## src/rtl/recon_sched_pkg.sv

```systemverilog
// Purpose: shared constants for the millisecond delay scheduler (address map, bit positions, FSM encoding).
// Latency: n/a (declarations only).
// Backpressure: n/a.
package recon_sched_pkg;

    // Global register word addresses
    localparam logic [4:0] STATUS_OFFSET  = 5'd0;
    localparam logic [4:0] IRQ_ENA_OFFSET = 5'd1;

    // Channel window: channel i occupies words CH_BASE + CH_STRIDE*i .. +3
    localparam logic [4:0] CH_BASE   = 5'd8;
    localparam int         CH_STRIDE = 4;
    localparam logic [1:0] LOAD_OFF  = 2'd0;
    localparam logic [1:0] COUNT_OFF = 2'd1;
    localparam logic [1:0] CTRL_OFF  = 2'd2;

    // Register bit positions
    localparam int EN_BIT       = 0;
    localparam int PERIODIC_BIT = 1;
    localparam int OVERRUN_BIT  = 31;

    // Scan FSM encoding
    localparam logic [0:0] ST_IDLE = 1'b0;
    localparam logic [0:0] ST_SCAN = 1'b1;

endpackage

```

## src/rtl/recon_delay_sched_if.sv

```systemverilog
// Purpose: Avalon-MM slave bus bundle for the delay scheduler register bank.
// Latency: readdata is registered, valid the cycle after chipselect&&read.
// Backpressure: none; the slave accepts every access in a single cycle.
// Ports: address[4:0], chipselect, write, read, writedata[31:0] from master; readdata[31:0] to master.
interface recon_delay_sched_if;
    logic [4:0]  address;
    logic        chipselect;
    logic        write;
    logic        read;
    logic [31:0] writedata;
    logic [31:0] readdata;

    modport master (
        output address, chipselect, write, read, writedata,
        input  readdata
    );

    modport slave (
        input  address, chipselect, write, read, writedata,
        output readdata
    );
endinterface

```

## src/rtl/recon_delay_sched.sv

```systemverilog
// Purpose: NUM_CH one-shot/periodic ms countdowns sharing one decrementer, scanned once per millisec_tick.
// Latency: a scan takes NUM_CH cycles; expire/STATUS follow the channel's scan cycle by one clock, irq by two.
// Backpressure: none; a tick during a scan is queued once, a further tick is dropped and flags OVERRUN.
// Ports: clk, reset_n (async active-low), bus (Avalon-MM slave), millisec_tick in,
//        expire[NUM_CH-1:0] per-channel pulse out, irq level out.
module recon_delay_sched
    import recon_sched_pkg::*;
#(
    parameter int NUM_CH = 4,
    parameter int CNT_W  = 32
) (
    input  logic                clk,
    input  logic                reset_n,
    recon_delay_sched_if.slave  bus,
    input  logic                millisec_tick,
    output logic [NUM_CH-1:0]   expire,
    output logic                irq
);

    localparam int IDX_W = (NUM_CH > 1) ? $clog2(NUM_CH) : 1;

    // State
    logic [0:0]        state_q,     state_d;
    logic [IDX_W-1:0]  ch_idx_q,    ch_idx_d;
    logic              tick_pend_q, tick_pend_d;
    logic [CNT_W-1:0]  load_q  [NUM_CH];
    logic [CNT_W-1:0]  load_d  [NUM_CH];
    logic [CNT_W-1:0]  count_q [NUM_CH];
    logic [CNT_W-1:0]  count_d [NUM_CH];
    logic [NUM_CH-1:0] en_q,      en_d;
    logic [NUM_CH-1:0] per_q,     per_d;
    logic [NUM_CH-1:0] status_q,  status_d;
    logic [NUM_CH-1:0] irq_ena_q, irq_ena_d;
    logic              overrun_q, overrun_d;
    logic [31:0]       readdata_q, readdata_d;
    logic [NUM_CH-1:0] expire_q,  expire_d;
    logic              irq_q,     irq_d;

    // Bus decode
    logic              bus_wr;
    logic              bus_rd;
    logic [4:0]        ch_off;
    logic [2:0]        ch_sel;
    logic [1:0]        reg_sel;
    logic              ch_hit;
    logic [NUM_CH-1:0] wr_load;
    logic [NUM_CH-1:0] wr_ctrl;
    logic [31:0]       rd_val;
    logic [NUM_CH-1:0] status_set;
    logic              overrun_set;
    logic [NUM_CH-1:0] w1c_mask;

    // Writedata bits above CNT_W / NUM_CH have no home in narrower builds.
    logic unused_wd;
    assign unused_wd = &{1'b0, bus.writedata};

    always_comb begin
        bus_wr  = bus.chipselect && bus.write;
        bus_rd  = bus.chipselect && bus.read;
        // Channel window is CH_STRIDE (4) words per channel: upper bits select channel.
        ch_off  = bus.address - CH_BASE;
        ch_sel  = ch_off[4:2];
        reg_sel = ch_off[1:0];
        ch_hit  = (bus.address >= CH_BASE) && (int'(ch_sel) < NUM_CH);

        for (int i = 0; i < NUM_CH; i++) begin
            wr_load[i] = bus_wr && ch_hit && (ch_sel == 3'(i)) && (reg_sel == LOAD_OFF);
            wr_ctrl[i] = bus_wr && ch_hit && (ch_sel == 3'(i)) && (reg_sel == CTRL_OFF);
        end
    end

    // Scan FSM plus channel update
    always_comb begin
        state_d     = state_q;
        ch_idx_d    = ch_idx_q;
        tick_pend_d = tick_pend_q;
        load_d      = load_q;
        count_d     = count_q;
        en_d        = en_q;
        per_d       = per_q;
        irq_ena_d   = irq_ena_q;
        expire_d    = '0;
        status_set  = '0;
        overrun_set = 1'b0;

        case (state_q)
            ST_IDLE: begin
                if (millisec_tick || tick_pend_q) begin
                    state_d  = ST_SCAN;
                    ch_idx_d = '0;
                    // A fresh tick arriving while a queued one is being consumed stays queued.
                    tick_pend_d = millisec_tick && tick_pend_q;
                end
            end
            default: begin
                if (millisec_tick) begin
                    if (tick_pend_q) overrun_set = 1'b1;
                    else             tick_pend_d = 1'b1;
                end
                if (ch_idx_q == IDX_W'(NUM_CH - 1)) begin
                    state_d = ST_IDLE;
                end else begin
                    ch_idx_d = ch_idx_q + 1'b1;
                end
            end
        endcase

        for (int i = 0; i < NUM_CH; i++) begin
            // CPU writes to LOAD/CTRL override the scan result for that channel this cycle.
            if ((state_q == ST_SCAN) && (ch_idx_q == IDX_W'(i)) && en_q[i]
                && !wr_load[i] && !wr_ctrl[i]) begin
                if (count_q[i] > CNT_W'(1)) begin
                    count_d[i] = count_q[i] - CNT_W'(1);
                end else begin
                    status_set[i] = 1'b1;
                    expire_d[i]   = 1'b1;
                    if (per_q[i]) begin
                        count_d[i] = (load_q[i] == '0) ? CNT_W'(1) : load_q[i];
                    end else begin
                        count_d[i] = '0;
                        en_d[i]    = 1'b0;
                    end
                end
            end
            if (wr_load[i]) begin
                load_d[i] = bus.writedata[CNT_W-1:0];
            end
            if (wr_ctrl[i]) begin
                en_d[i]  = bus.writedata[EN_BIT];
                per_d[i] = bus.writedata[PERIODIC_BIT];
                if (bus.writedata[EN_BIT]) begin
                    count_d[i] = (load_q[i] == '0) ? CNT_W'(1) : load_q[i];
                end
            end
        end

        if (bus_wr && (bus.address == IRQ_ENA_OFFSET)) begin
            irq_ena_d = bus.writedata[NUM_CH-1:0];
        end
    end

    // STATUS / OVERRUN: write-1-to-clear, a same-cycle set takes priority.
    always_comb begin
        w1c_mask  = '0;
        if (bus_wr && (bus.address == STATUS_OFFSET)) begin
            w1c_mask = bus.writedata[NUM_CH-1:0];
        end
        status_d  = (status_q & ~w1c_mask) | status_set;
        overrun_d = (overrun_q & ~(bus_wr && (bus.address == STATUS_OFFSET)
                                   && bus.writedata[OVERRUN_BIT])) | overrun_set;
        irq_d     = |(status_q & irq_ena_q);
    end

    // Read mux; readdata holds between reads.
    always_comb begin
        rd_val = '0;
        if (bus.address == STATUS_OFFSET) begin
            rd_val[NUM_CH-1:0]  = status_q;
            rd_val[OVERRUN_BIT] = overrun_q;
        end else if (bus.address == IRQ_ENA_OFFSET) begin
            rd_val[NUM_CH-1:0] = irq_ena_q;
        end else if (ch_hit) begin
            for (int i = 0; i < NUM_CH; i++) begin
                if (ch_sel == 3'(i)) begin
                    case (reg_sel)
                        LOAD_OFF:  rd_val = 32'(load_q[i]);
                        COUNT_OFF: rd_val = 32'(count_q[i]);
                        CTRL_OFF: begin
                            rd_val[EN_BIT]       = en_q[i];
                            rd_val[PERIODIC_BIT] = per_q[i];
                        end
                        default:   rd_val = '0;
                    endcase
                end
            end
        end
        readdata_d = bus_rd ? rd_val : readdata_q;
    end

    always_ff @(posedge clk or negedge reset_n) begin
        if (!reset_n) begin
            state_q     <= ST_IDLE;
            ch_idx_q    <= '0;
            tick_pend_q <= 1'b0;
            for (int i = 0; i < NUM_CH; i++) begin
                load_q[i]  <= '0;
                count_q[i] <= '0;
            end
            en_q        <= '0;
            per_q       <= '0;
            status_q    <= '0;
            irq_ena_q   <= '0;
            overrun_q   <= 1'b0;
            readdata_q  <= '0;
            expire_q    <= '0;
            irq_q       <= 1'b0;
        end else begin
            state_q     <= state_d;
            ch_idx_q    <= ch_idx_d;
            tick_pend_q <= tick_pend_d;
            load_q      <= load_d;
            count_q     <= count_d;
            en_q        <= en_d;
            per_q       <= per_d;
            status_q    <= status_d;
            irq_ena_q   <= irq_ena_d;
            overrun_q   <= overrun_d;
            readdata_q  <= readdata_d;
            expire_q    <= expire_d;
            irq_q       <= irq_d;
        end
    end

    assign bus.readdata = readdata_q;
    assign expire       = expire_q;
    assign irq          = irq_q;

endmodule

```

## src/flat_wrapper.sv

```systemverilog
// flat-port wrapper written by rule: the top's interface ports become plain ports
module recon_delay_sched_flat import recon_sched_pkg::*;
#(
    parameter int NUM_CH = 4,
    parameter int CNT_W  = 32
)
  (clk, reset_n, millisec_tick, expire, irq, bus_address, bus_chipselect, bus_write, bus_read, bus_writedata, bus_readdata);
  recon_delay_sched_if bus_i ();
  input  logic clk;
  input  logic reset_n;
  input  logic millisec_tick;
  output logic [NUM_CH-1:0] expire;
  output logic irq;
  input wire logic [$bits(bus_i.address)-1:0] bus_address;
  input wire logic [$bits(bus_i.chipselect)-1:0] bus_chipselect;
  input wire logic [$bits(bus_i.write)-1:0] bus_write;
  input wire logic [$bits(bus_i.read)-1:0] bus_read;
  input wire logic [$bits(bus_i.writedata)-1:0] bus_writedata;
  output wire logic [$bits(bus_i.readdata)-1:0] bus_readdata;
  assign bus_i.address = bus_address;
  assign bus_i.chipselect = bus_chipselect;
  assign bus_i.write = bus_write;
  assign bus_i.read = bus_read;
  assign bus_i.writedata = bus_writedata;
  assign bus_readdata = bus_i.readdata;
  recon_delay_sched #(.NUM_CH(NUM_CH), .CNT_W(CNT_W)) u_core (.clk(clk), .reset_n(reset_n), .bus(bus_i), .millisec_tick(millisec_tick), .expire(expire), .irq(irq));
endmodule
```

## config.mk

```make
export PLATFORM = asap7
export DESIGN_NAME = recon_delay_sched_flat
export DESIGN_NICKNAME = d
export VERILOG_FILES = /design/src/rtl/recon_sched_pkg.sv /design/src/rtl/recon_delay_sched_if.sv /design/src/rtl/recon_delay_sched.sv /design/src/flat_wrapper.sv
export SDC_FILE = /design/constraint.sdc
export NUM_CORES = 1
export LEC_CHECK = 0
export ABC_AREA = 1
export BUFFER_PORTS_ARGS = -buffer_cell BUFx2_ASAP7_75t_R
export CORE_AREA = 2.5 2.5 29.8 30
export CORNER = BC
export CTS_CLUSTER_SIZE = 12
export DETAILED_ROUTE_END_ITERATION = 7
export DIE_AREA = 0 0 32.3 32.5
export SLEW_MARGIN = 20
export SYNTH_ARGS = -nofsm -noshare
export SYNTH_HDL_FRONTEND = slang
export SYNTH_SLANG_ARGS = --single-unit
```

## constraint.sdc

```tcl
# times in ps, capacitances in fF
create_clock -name clk -period 290 [get_ports clk]
set_input_delay 29 -clock clk [delete_from_list [all_inputs] [get_ports clk]]
set_output_delay 29 -clock clk [all_outputs]
set_load 5 [all_outputs]
```

# Yosys cells after proc, flatten, opt, wreduce, memory -nomap -nowiden
# Index checks and enable logic that the tools add are counted.
# Widths: inputs -> output; s select.
[op_classes]
add_sub_neg = 6
n_lt_le_gt_ge = 6
eq_ne = 19
mux = 82
n_bitwise = 7
n_reduce_logical = 65
[ops]
columns = ["op", "count"]
rows = [
  ["$mux 32", 32],
  ["$pmux 30 s3", 3],
  ["$gt 32x1->1 const B", 4],
  ["$logic_not 32->1", 4],
  ["$sub 32x1->32 const B", 4],
  ["$pmux 30 s2", 1],
  ["$logic_and 1x1->1", 36],
  ["$mux 1", 34],
  ["$mux 28", 1],
  ["$mux 27", 1],
  ["$pmux 2 s3", 4],
  ["$mux 4", 3],
  ["$ne 2x2->1 const B", 6],
  ["$reduce_and 3->1", 4],
  ["$reduce_bool 2->1", 5],
  ["$and 4x4->4", 2],
  ["$logic_not 1->1", 8],
  ["$ne 2x1->1 const B", 4],
  ["$eq 2x2->1 const B", 3],
  ["$eq 3x2->1 const B", 2],
  ["$mux 2", 3],
  ["$eq 5x1->1 const B", 1],
  ["$ge 5x4->1 const B", 1],
  ["$logic_not 5->1", 1],
  ["other kinds (15)", 18],
]
[word_totals]
register_bits = 314
input_bits = 43
output_inout_bits = 37

# Longest topological paths before layout
# Gate-level depths: netlist (run 1).
[depth]
ltp_word = 16
depth_mapped = 11
depth_no_buf = 11

# Worst setup path after synthesis (run 1)
# OpenSTA, ideal clock, no wires.
[synth_timing]
path_kind = "reg-to-reg"
startpoint = "register u_core.count_q[96] (netlist bit)"
endpoint = "register u_core.count_q[124] (netlist bit)"
arrival_time_ps = 232.1
required_ps = 274.6
slack_ps = 42.5
path_stages_with_launch = 10
cell_sequence = "DFFASRHQNx1 > NAND2x2 > NOR2x2 > NAND2x2 > AOI21x1 > NAND2x2 > OAI21x1 > INVx4 > OAI21x1 > OAI21x1"
[synth_lines]
columns = ["item", "line_no", "rtl"]
rows = [
  ["start: declaration", "recon_delay_sched.sv:28", "logic [CNT_W-1:0] count_q [NUM_CH];"],
  ["start signal: assignment", "recon_delay_sched.sv:202", "count_q <= count_d;"],
]

# Worst setup path after layout (run 1)
[layout_timing]
startpoint = "register u_core.count_q[51] (netlist bit)"
endpoint = "register u_core.en_q[2]"
[layout_via]
elab_chain_cells = 3
[layout_rtl]
columns = ["item", "line_no", "rtl"]
rows = [
  ["$gt 32x1->1", "recon_delay_sched.sv:112", "if (count_q[i] > CNT_W'(1)) begin"],
  ["$ne 2x1->1 (no line)", "-", ""],
  ["$reduce_and 3->1 (no line)", "-", ""],
  ["end signal: assignment", "recon_delay_sched.sv:203", "en_q <= en_d;"],
  ["end: declaration", "recon_delay_sched.sv:30", "logic [NUM_CH-1:0] en_q, en_d;"],
]
# Every way passes these cells.
# A chain may end at the register's enable or synchronous reset.

==> results of run 1 <==
-- power groups by stage --
stage	Clock, W	Sequential, W	Combinational [W]
3_5_place_dp	0	0.00222	0.00202
3_3_place_gp	0	0.00222	0.00201
2_1_floorplan	0	0.00215	0.00169
4_1_cts	0.00161	0.00219	0.00209
6_report	0.00160	0.00220	0.00211
5_1_grt	0.00167	0.00222	0.00219
-- registers in the layout, indices dropped and copies added (netlist names) --
register and count:
u_core.bus.readdata 32, u_core.ch_idx_q 2, u_core.count_q 128, u_core.en_q 4, u_core.expire 4, u_core.irq 1
u_core.irq_ena_q 4, u_core.load_q 128, u_core.overrun_q 1, u_core.per_q 4, u_core.state_q 1, u_core.status_q 4
u_core.tick_pend_q 1
-- final cells by class --
class	count	area [sq um]
sequential	314	119
timing repair buffer	276	22.5
clock inverter	1	0.350
tap	253	7.38
clock buffer	31	9.51
fill	3958	366
tie	314	13.7
inverter	407	18.1
multi-input combinational	1775	186
-- cell usage in the layout (no fill, tap or decap), types with 15 or more instances in the layout --
master | netlist | routed
AND4x1 | 43 | 43
DFFASRHQNx1 | 314 | 314
NAND3x1 | 39 | 39
BUFx3 | 18 | 62
AO21x1 | 217 | 217
NAND2x2 | 29 | 31
OR2x2 | 15 | 15
AOI21x1 | 115 | 115
NOR3x1 | 31 | 31
INVx1 | 391 | 391
XOR2x2 | 32 | 32
BUFx6f | 1 | 17
NOR2x1 | 321 | 319
AOI22x1 | 50 | 50
BUFx16f | 0 | 29
OA21x2 | 95 | 95
OAI21x1 | 166 | 166
TIEHIx1 | 1 | 314
BUFx2 | 96 | 196
AND3x1 | 107 | 107
AO22x1 | 97 | 97
AND2x2 | 63 | 63
NAND2x1 | 287 | 285
-- per-layer routing --
metal | share of wire, % | global-route usage (%) | routed length, um
M6 | 0.12 | 0.132 | 13
M7 | 0 | 0 | 0
M2 | 36 | 27.2 | 3790
M3 | 49 | 23.3 | 5120
M4 | 12 | 3.30 | 1310
M5 | 2.6 | 1.93 | 269
-- final timing paths --
path	startpoint	end	slack, ps	cells after the start
max	u_core.count_q[51]$_DFF_PN0_	u_core.en_q[2]$_DFFE_PN0P_	12	9
min	bus_writedata[1]	u_core.per_q[3]$_DFFE_PN0P_	4	4
max reg2reg	u_core.count_q[51]$_DFF_PN0_	u_core.en_q[2]$_DFFE_PN0P_	12	9
min reg2reg	u_core.bus.readdata[23]$_DFFE_PN0P_	u_core.bus.readdata[23]$_DFFE_PN0P_	40	1
max in group asynchronous	reset_n	u_core.count_q[109]$_DFF_PN0_	196	5
min in group asynchronous	reset_n	u_core.load_q[51]$_DFFE_PN0P_	12	5
-- worst min-delay path, stage by stage --
cell and delay (ps):
BUFx2 10, BUFx2 15, BUFx2 20, AO21x1 18
-- per-stage QoR --
step                std cells  total power, W  area (sq um)
floorplan                2928         0.00385           346
finish                   3371         0.00592           376
global placement         3220         0.00423           358
CTS                      3370         0.00590           376
detailed placement       3220         0.00424           358
global route             3371         0.00607           376
-- cell families (layout without fill, tap and decap cells) --
logic type / after synthesis / count (layout)
and+or+nand+nor: 968 / 968
AOI/OAI and AO/OA: 772 / 772
buffers and inverters: 525 / 715
DFF: 314 / 314
xor gates and xnor gates: 34 / 34
adders and majority gates: 1 / 1
other: 1 / 314
==> summary.txt, run 1 <==
Outcome
  • Status: finished clean

Power
  • Flop pwr share: 37.2%
  • Worst VDD drop: 0.00885 V
  • Switching Share: 38.2%
  • P_sw: 0.00226 W
  • Clock network fraction of design power: 27.1%
  • Combinational share of power: 35.7%
  • P_int: 0.00366 W
  • Power Dens Cells: 15,700 nW/um^2
  • Leak pwr: 200 nW

Placed design
  • I/O Buffers: 79
  • Half-perimeter wire length after placement: 7900 um
  • RD Place Congestion: 0.642
  • Pre-CTS setup slack: 12.6 ps

Clock network
  • Worst-Skew Late Latency: 78 ps
  • Post-CTS Setup Bufs: 0
  • Hold-fix buffers, CTS: 118
  • Num Clock Sinks: 314
  • CTS tree: done
  • Worst-case clock buffer depth: 3
  • Htree depth: 1
  • PostCTS Resize Cnt: 0
  • Root buf cell: BUFx8
  • Reg clk slew, reported paths: 11 ps
  • Total CTS buffers: 30

Critical path
  • Worst Path Buf+Inv: 2
  • Top cell family by delay on the critical path: simple AND/OR/NAND/NOR gates
  • Crit path cell chain: NAND2x1 > NOR2x1 > NAND2x1 > NOR2x1 > NAND3x1 > BUFx6f > INVx3 > AO21x1 > NAND2x1
  • Slowest-stage cell, CP: DFFASRHQNx1
  • Crit-path max FO: 15
  • Type of origin of the critical path: flop
  • Critical path arrival: 340 ps
  • CP most frequent cell: NAND2x1
  • Crit end category: flop
  • CP peak stage delay: 52 ps
  • CP Class: reg2reg
  • Required @ worst endpoint: 351 ps

Synthesis
  • Commonest cells in the netlist: INVx1 (391), NOR2x1 (321), DFFASRHQNx1 (314)
  • Register bit total from synthesis: 314
  • Async set-or-reset flop fraction in the synthesized netlist: 100%
  • Yosys warns: 1
  • Adder-Cell Fraction of Synth Area: 0.0395%
  • Synth area leaders: DFFASRHQNx1 (36%), NOR2x1 (8.5%), NAND2x1 (7.6%)
  • Syn Std Cell Area: 332 sq um
  • Simple-gate share of the synthesized area: 28.1%
  • Top cell type's share of synthesized area: 35.9%
  • Compound-Gate Fraction of Synth Area: 26.1%
  • Count leader, synth: INVx1
  • Mapped Cells: 2,615
  • Netlist cell types: 42
  • Synth area leader: DFFASRHQNx1
  • Sequential element share of the synthesized area: 35.9%
  • Avg Inst Size Synth: 0.127 sq um
  • Main synth FF type: DFFASRHQNx1
  • XOR/XNOR share of the synthesized area: 1.64%
  • Largest family of logic cells by synthesized area: simple AND/OR/NAND/NOR gates

Worst hold path
  • Type of the worst min-delay path: in2reg

Floorplan
  • Core area: 742 sq um
  • Chip Width: 32.3 um
  • Starting Density: 44.7%
  • Die ar.: 1050 sq um
  • Die height: 32.5 um
  • Io pins: 80
  • Row cnt: 101

Timing
  • Setup TNS: 0 ps
  • # setup viols final: 0
  • RSZ-0062 raised after global routing: no
  • Fin Hold WS: 3.72 ps
  • Max-slew violation count: 0
  • Final hold violations: 0
  • Skew final: 9.77 ps
  • Max Clk Rate: 3.60 GHz
  • Post-route clock period utilization: 95.9%
  • Final worst slack: 11.9 ps
  • Worst-margin pin slew: 218 ps
  • Worst slew margin: 32.0%
  • Final Critical Period: 278 ps

Routing
  • DRT Pass-1 Iters: 4
  • Final wirelength: 10,500 um
  • Vias per inst: 7.93
  • Drt wl/cell: 3.12 um
  • Via count: 26,700
  • # DRC: 0
  • Initial DRC Count: 630
  • Antenna viol nets, final: 0

Global route
  • First-pass GRT wire length: 14,900 um
  • GRT Total Usage: 11.5%
  • Largest net degree at the start of global routing: 105
  • Total grt overflow: 0
  • Vias in the first global route: 22,500

Cells and area
  • Final #Nets: 3,161
  • # diodes: 0
  • Post-layout util: 50.7%
  • Area Overhead vs Synth: 13.4%
  • Share of layout cells above drive strength 1: 18.7%

Run
  • Max Cap Violations: 0
Note: power is estimated with default switching activity, not from simulation.
==> inputs of run 2 (changes only) <==
CTS_BUF_LIST = BUFx4_ASAP7_75t_R BUFx8_ASAP7_75t_R   (was default)
==> summary.txt, run 2 (same netlist as run 1, synthesis figures left out) <==
Timing
  • Skew final: 4.51 ps
  • Worst slew margin: 21.8%
  • Post-route clock period utilization: 95.0%
  • RSZ-0062 raised after global routing: no
  • Final hold violations: 0
  • Final Critical Period: 275 ps
  • Max-slew violation count: 0
  • Setup TNS: 0 ps
  • # setup viols final: 0
  • Worst-margin pin slew: 250 ps
  • Max Clk Rate: 3.63 GHz

Global route
  • Total grt overflow: 0
  • GRT Total Usage: 11.5%
  • Vias in the first global route: 22,400
  • Largest net degree at the start of global routing: 105
  • First-pass GRT wire length: 14,800 um

Routing
  • Final wirelength: 10,500 um
  • Via count: 26,600
  • DRT Pass-1 Iters: 5
  • Vias per inst: 7.87
  • Drt wl/cell: 3.11 um
  • Initial DRC Count: 623
  • # DRC: 0
  • Antenna viol nets, final: 0

Critical path
  • Crit-path max FO: 15
  • RR Endpoint: u_core.en_q[2]$_DFFE_PN0P_
  • R2R Setup Slk: 15 ps
  • CP Class: reg2reg
  • Crit end category: flop
  • FF-to-FF path depth: 9
  • Required @ worst endpoint: 340 ps
  • Type of origin of the critical path: flop
  • Launching point of the worst reg2reg path: u_core.count_q[44]$_DFF_PN0_
  • Critical path arrival: 326 ps

Cells and area
  • Most common cell after layout, fill and taps aside: INVx1
  • # diodes: 0
  • Cell area after layout: 375 sq um
  • Area Overhead vs Synth: 12.9%
  • Most frequent cells in the layout: INVx1 (391), NOR2x1 (319), DFFASRHQNx1 (314), TIEHIx1 (314), NAND2x1 (285)
  • Final #Nets: 3,136
  • Share of layout cells above drive strength 1: 18.9%

Worst hold path
  • Hold Startpoint: bus_writedata[0]
  • Hold path endpoint: u_core.irq_ena_q[0]$_DFFE_PN0P_
  • Type of the worst min-delay path: in2reg
  • Worst hold stages: 3

Power
  • Worst VDD drop: 0.00832 V
  • Design Power: 0.00587 W
  • Leak pwr: 198 nW
  • Power Dens Cells: 15,700 nW/um^2

Floorplan
  • Io pins: 80
  • Die height: 32.5 um
  • Row cnt: 101
  • Core area: 742 sq um
  • Die ar.: 1050 sq um
  • Chip Width: 32.3 um
  • Starting Density: 44.7%

Placed design
  • I/O Buffers: 79
  • Placed Area: 358 sq um
  • RD Place Congestion: 0.642
  • Half-perimeter wire length after placement: 7900 um

Clock network
  • Reg clk slew, reported paths: 12 ps
  • Worst-case clock buffer depth: 3
  • Root buf cell: BUFx8
  • Post-CTS Setup Bufs: 0
  • CTS tree: done
  • Htree depth: 2
  • Num Clock Sinks: 314
  • Worst-Skew Late Latency: 67 ps
  • Total CTS buffers: 40

Run
  • Max Cap Violations: 0

Outcome
  • Status: finished clean
run 2: cell types whose count changed in the layout (fill, tap and decap cells not counted):
cell,change
BUFx16f,-29
BUFx2,-34
BUFx4,+8
BUFx8,+53
CKINVDCx6p67,-1
INVx2,+8
run 2: critical path: stages, from the launching register on:
cell and delay, ps:
DFFASRHQNx1 53, NAND2x1 28, NOR2x1 24, NAND2x1 14, NOR2x1 14, NAND3x1 34, BUFx6f 24, INVx3 18
AO21x1 25, NAND2x1 11
run 2: metrics by stage:
stage / hold slack, ps / worst slack, ps / std cells / utilization (%)
2_1_floorplan: 12.1 / 42.5 / 2928 / -
3_3_place_gp: 34.7 / 16.6 / 3220 / 48.2
3_5_place_dp: 35.1 / 12.6 / 3220 / 48.2
4_1_cts: 0.0294 / 21.3 / 3376 / 50.5
5_1_grt: 0.568 / 9.55 / 3376 / 50.5
6_report: 5.68 / 14.6 / 3376 / 50.5
run 2: timing repair:
item / 4_1_cts / 5_1_grt
hold buffers: 84 / 0
endpoints found under the setup margin: 0 / 0
resized for setup: 0 / 0
hold endpoints to repair: 102 / 0
run 2: worst max-delay path by stage:
stage / from / depth (start not counted) / slack (ps) / to
2_1_floorplan: u_core.count_q[96]$_DFF_PN0_ / 9 / 42 / u_core.count_q[124]$_DFF_PN0_
4_1_cts: u_core.count_q[51]$_DFF_PN0_ / 10 / 21 / u_core.count_q[45]$_DFF_PN0_
3_3_place_gp: bus_address[2] / 10 / 17 / u_core.count_q[33]$_DFF_PN0_
6_report: u_core.count_q[44]$_DFF_PN0_ / 9 / 15 / u_core.en_q[2]$_DFFE_PN0P_
5_1_grt: u_core.count_q[51]$_DFF_PN0_ / 9 / 10 / u_core.en_q[2]$_DFFE_PN0P_
3_5_place_dp: bus_address[2] / 9 / 13 / u_core.count_q[38]$_DFF_PN0_
run 2: metal layers:
metal | routed length [um] | vias up | part of all wire (%) | global-route usage, %
M7 | 0 | - | 0 | 0
M6 | 17 | 0 | 0.16 | 0.132
M5 | 315 | 10 | 3.0 | 2.42
M4 | 1330 | 166 | 13 | 3.58
M3 | 5050 | 1879 | 48 | 22.9
M2 | 3770 | 15300 | 36 | 27.1
M1 | - | 9254 | - | -
run 2: area by class of cell:
cell class	count	area [sq um]
Clock buffer	64	10.6
Clock inverter	8	0.467
Fill cell	3979	367
Inverter	407	18.1
Multi-Input combinational cell	1775	186
Sequential cell	314	119
Tap cell	253	7.38
Tie cell	314	13.7
Timing Repair Buffer	241	19.7
run 2: power by group:
group / internal, W / switching [W] / total [W]
logic: 0.000905 / 0.00118 / 0.00209
clock network: 0.000939 / 0.000645 / 0.00158
registers: 0.00179 / 0.000410 / 0.00220
==> inputs of run 3 (changes only) <==
PLACE_DENSITY = 0.65   (was default)
clock period = 240 ps   (was 290 ps; I/O delays follow)
==> summary.txt, run 3 (same netlist as run 1, synthesis figures left out) <==
Timing
  • Max-slew violation count: 0
  • Post-route clock period utilization: 97.8%
  • Fin Hold WS: 4.48 ps
  • RSZ-0062 raised after global routing: yes
  • Worst slew margin: 63.5%
  • Worst-margin pin slew: 117 ps
  • Skew final: 5.11 ps
  • Final hold violations: 0
  • # setup viols final: 0
  • Final Critical Period: 235 ps
  • Max Clk Rate: 4.26 GHz
  • Final worst slack: 5.30 ps

Global route
  • GRT Total Usage: 11.5%
  • Total grt overflow: 0
  • Vias in the first global route: 23,600
  • First-pass GRT wire length: 14,900 um
  • Largest net degree at the start of global routing: 66

Floorplan
  • Die height: 32.5 um
  • Core area: 742 sq um
  • Chip Width: 32.3 um
  • Die ar.: 1050 sq um
  • Starting Density: 44.7%
  • Io pins: 80
  • Row cnt: 101

Cells and area
  • Most frequent cells in the layout: INVx1 (390), NOR2x1 (317), DFFASRHQNx1 (314), TIEHIx1 (314), NAND2x1 (282)
  • Most common cell after layout, fill and taps aside: INVx1
  • FF+latch area: 119 sq um
  • # diodes: 0
  • Post-layout util: 52.6%
  • Multi-input gate area: 186 sq um
  • Final #Nets: 3,302
  • Fill count: 3,958
  • Area Overhead vs Synth: 17.7%
  • Share of layout cells above drive strength 1: 23.1%

Power
  • Worst VDD drop: 0.00906 V
  • Leak pwr: 218 nW
  • Power Dens Cells: 18,700 nW/um^2
  • Design Power: 0.00730 W

Critical path
  • Required @ worst endpoint: 292 ps
  • Launching point of the worst reg2reg path: u_core.count_q[67]$_DFF_PN0_
  • RR Endpoint: u_core.count_q[87]$_DFF_PN0_
  • CP peak stage delay: 47 ps
  • Setup crit start: u_core.count_q[67]$_DFF_PN0_
  • Critical path arrival: 287 ps
  • Critical Path Sink: u_core.count_q[87]$_DFF_PN0_
  • Crit end category: flop
  • R2R Setup Slk: 5 ps
  • Slowest-stage cell, CP: DFFASRHQNx1
  • FF-to-FF path depth: 9
  • Crit path cell chain: NAND2x1 > NOR2x1 > NAND2x1 > NOR2x1 > NAND2x1 > NOR2x1 > NAND3x1 > NOR3x1 > OAI21x1
  • Type of origin of the critical path: flop
  • CP Class: reg2reg
  • Crit-path max FO: 6

Clock network
  • Worst-Skew Late Latency: 67 ps
  • Total CTS buffers: 40
  • Root buf cell: BUFx8
  • Worst-case clock buffer depth: 3
  • Htree depth: 2
  • Num Clock Sinks: 314
  • Reg clk slew, reported paths: 12 ps
  • CTS tree: done

Routing
  • DRT Pass-1 Iters: 4
  • Final wirelength: 10,400 um
  • Via count: 27,300
  • # DRC: 0
  • Vias per inst: 7.70
  • Initial DRC Count: 467
  • Drt wl/cell: 2.93 um
  • Antenna viol nets, final: 0

Run
  • Max Cap Violations: 0

Outcome
  • Status: finished clean

Worst hold path
  • Type of the worst min-delay path: in2reg

Placed design
  • RD Place Congestion: 0.620
  • Half-perimeter wire length after placement: 8020 um
  • Pre-CTS setup slack: 1.35 ps
  • I/O Buffers: 79
## run 3: cell count changes in the layout (fill, tap and decap cells not counted), moves of 2 or more
cell / change
INVx2: -4
INVx3: +3
INVx4: +2
BUFx2: +10
BUFx8: -5
NOR2x2: +2
BUFx4: +3
NAND2x2: +3
BUFx3: +130
NOR2x1: -2
BUFx6f: +24
NAND2x1: -3
## run 3: worst min-delay path by stage
| stage | from | end | slack (ps) | cells past startpoint |
|---|---|---|---|---|
| after floorplan | reset_n | u_core.bus.readdata[0]$_DFFE_PN0P_ | 7 | 0 |
| after global placement | reset_n | u_core.count_q[51]$_DFF_PN0_ | 36 | 1 |
| after detailed placement | reset_n | u_core.count_q[51]$_DFF_PN0_ | 38 | 1 |
| after CTS | reset_n | u_core.load_q[122]$_DFFE_PN0P_ | 0.3 | 4 |
| after global routing | bus_writedata[31] | u_core.load_q[31]$_DFFE_PN0P_ | 1 | 4 |
| final | bus_writedata[3] | u_core.irq_ena_q[3]$_DFFE_PN0P_ | 4 | 4 |
## run 3: metal layers
metal  wire (um)  up-vias  track usage (%)
M5           372        0             2.70
M2          3430    15400             25.8
M6             0        0                0
M7             0        -                0
M3          5120     2107             23.5
M4          1470      197             3.91
M1             -     9583                -
## run 3: metrics by stage
stage          cells  setup TNS [ps]  cell area, sq um
3_5_place_dp    3349               0               370
4_1_cts         3515               0               388
3_3_place_gp    3349               0               370
2_1_floorplan   2928           -73.4               346
6_report        3540               0               391
5_1_grt         3540           -1.30               391
## run 3: final cells by class
cell class,instances,area share [%]
clock buffer,62,2.57
clock inverter,8,0.142
inverter,407,4.65
multi-input combinational,1775,47.6
sequential,314,30.5
tap,253,1.89
tie,314,3.51
timing repair buffer,407,9.15
## run 3: where the power goes
part           total (W)  internal [W]  leakage (nW)  switching [W]
Combinational    0.00287       0.00130           172        0.00158
Sequential       0.00256       0.00216          36.3       0.000404
Clock            0.00187       0.00107          8.96       0.000792
## run 3: repair_timing
item,4_1_cts,5_1_grt
setup buffers,3,23
setup endpoints to repair,9,79
gates resized for setup,0,4
pin swaps,1,19
hold buffers,93,1
endpoints found under the hold margin,111,3
## run 3: worst max-delay path: cells and delay by family (launching register included)
family / cells / cell delay (ps)
AO/OA/AOI/OAI: 1 / 11
flip-flops: 1 / 47
AND/OR/NAND/NOR: 8 / 158
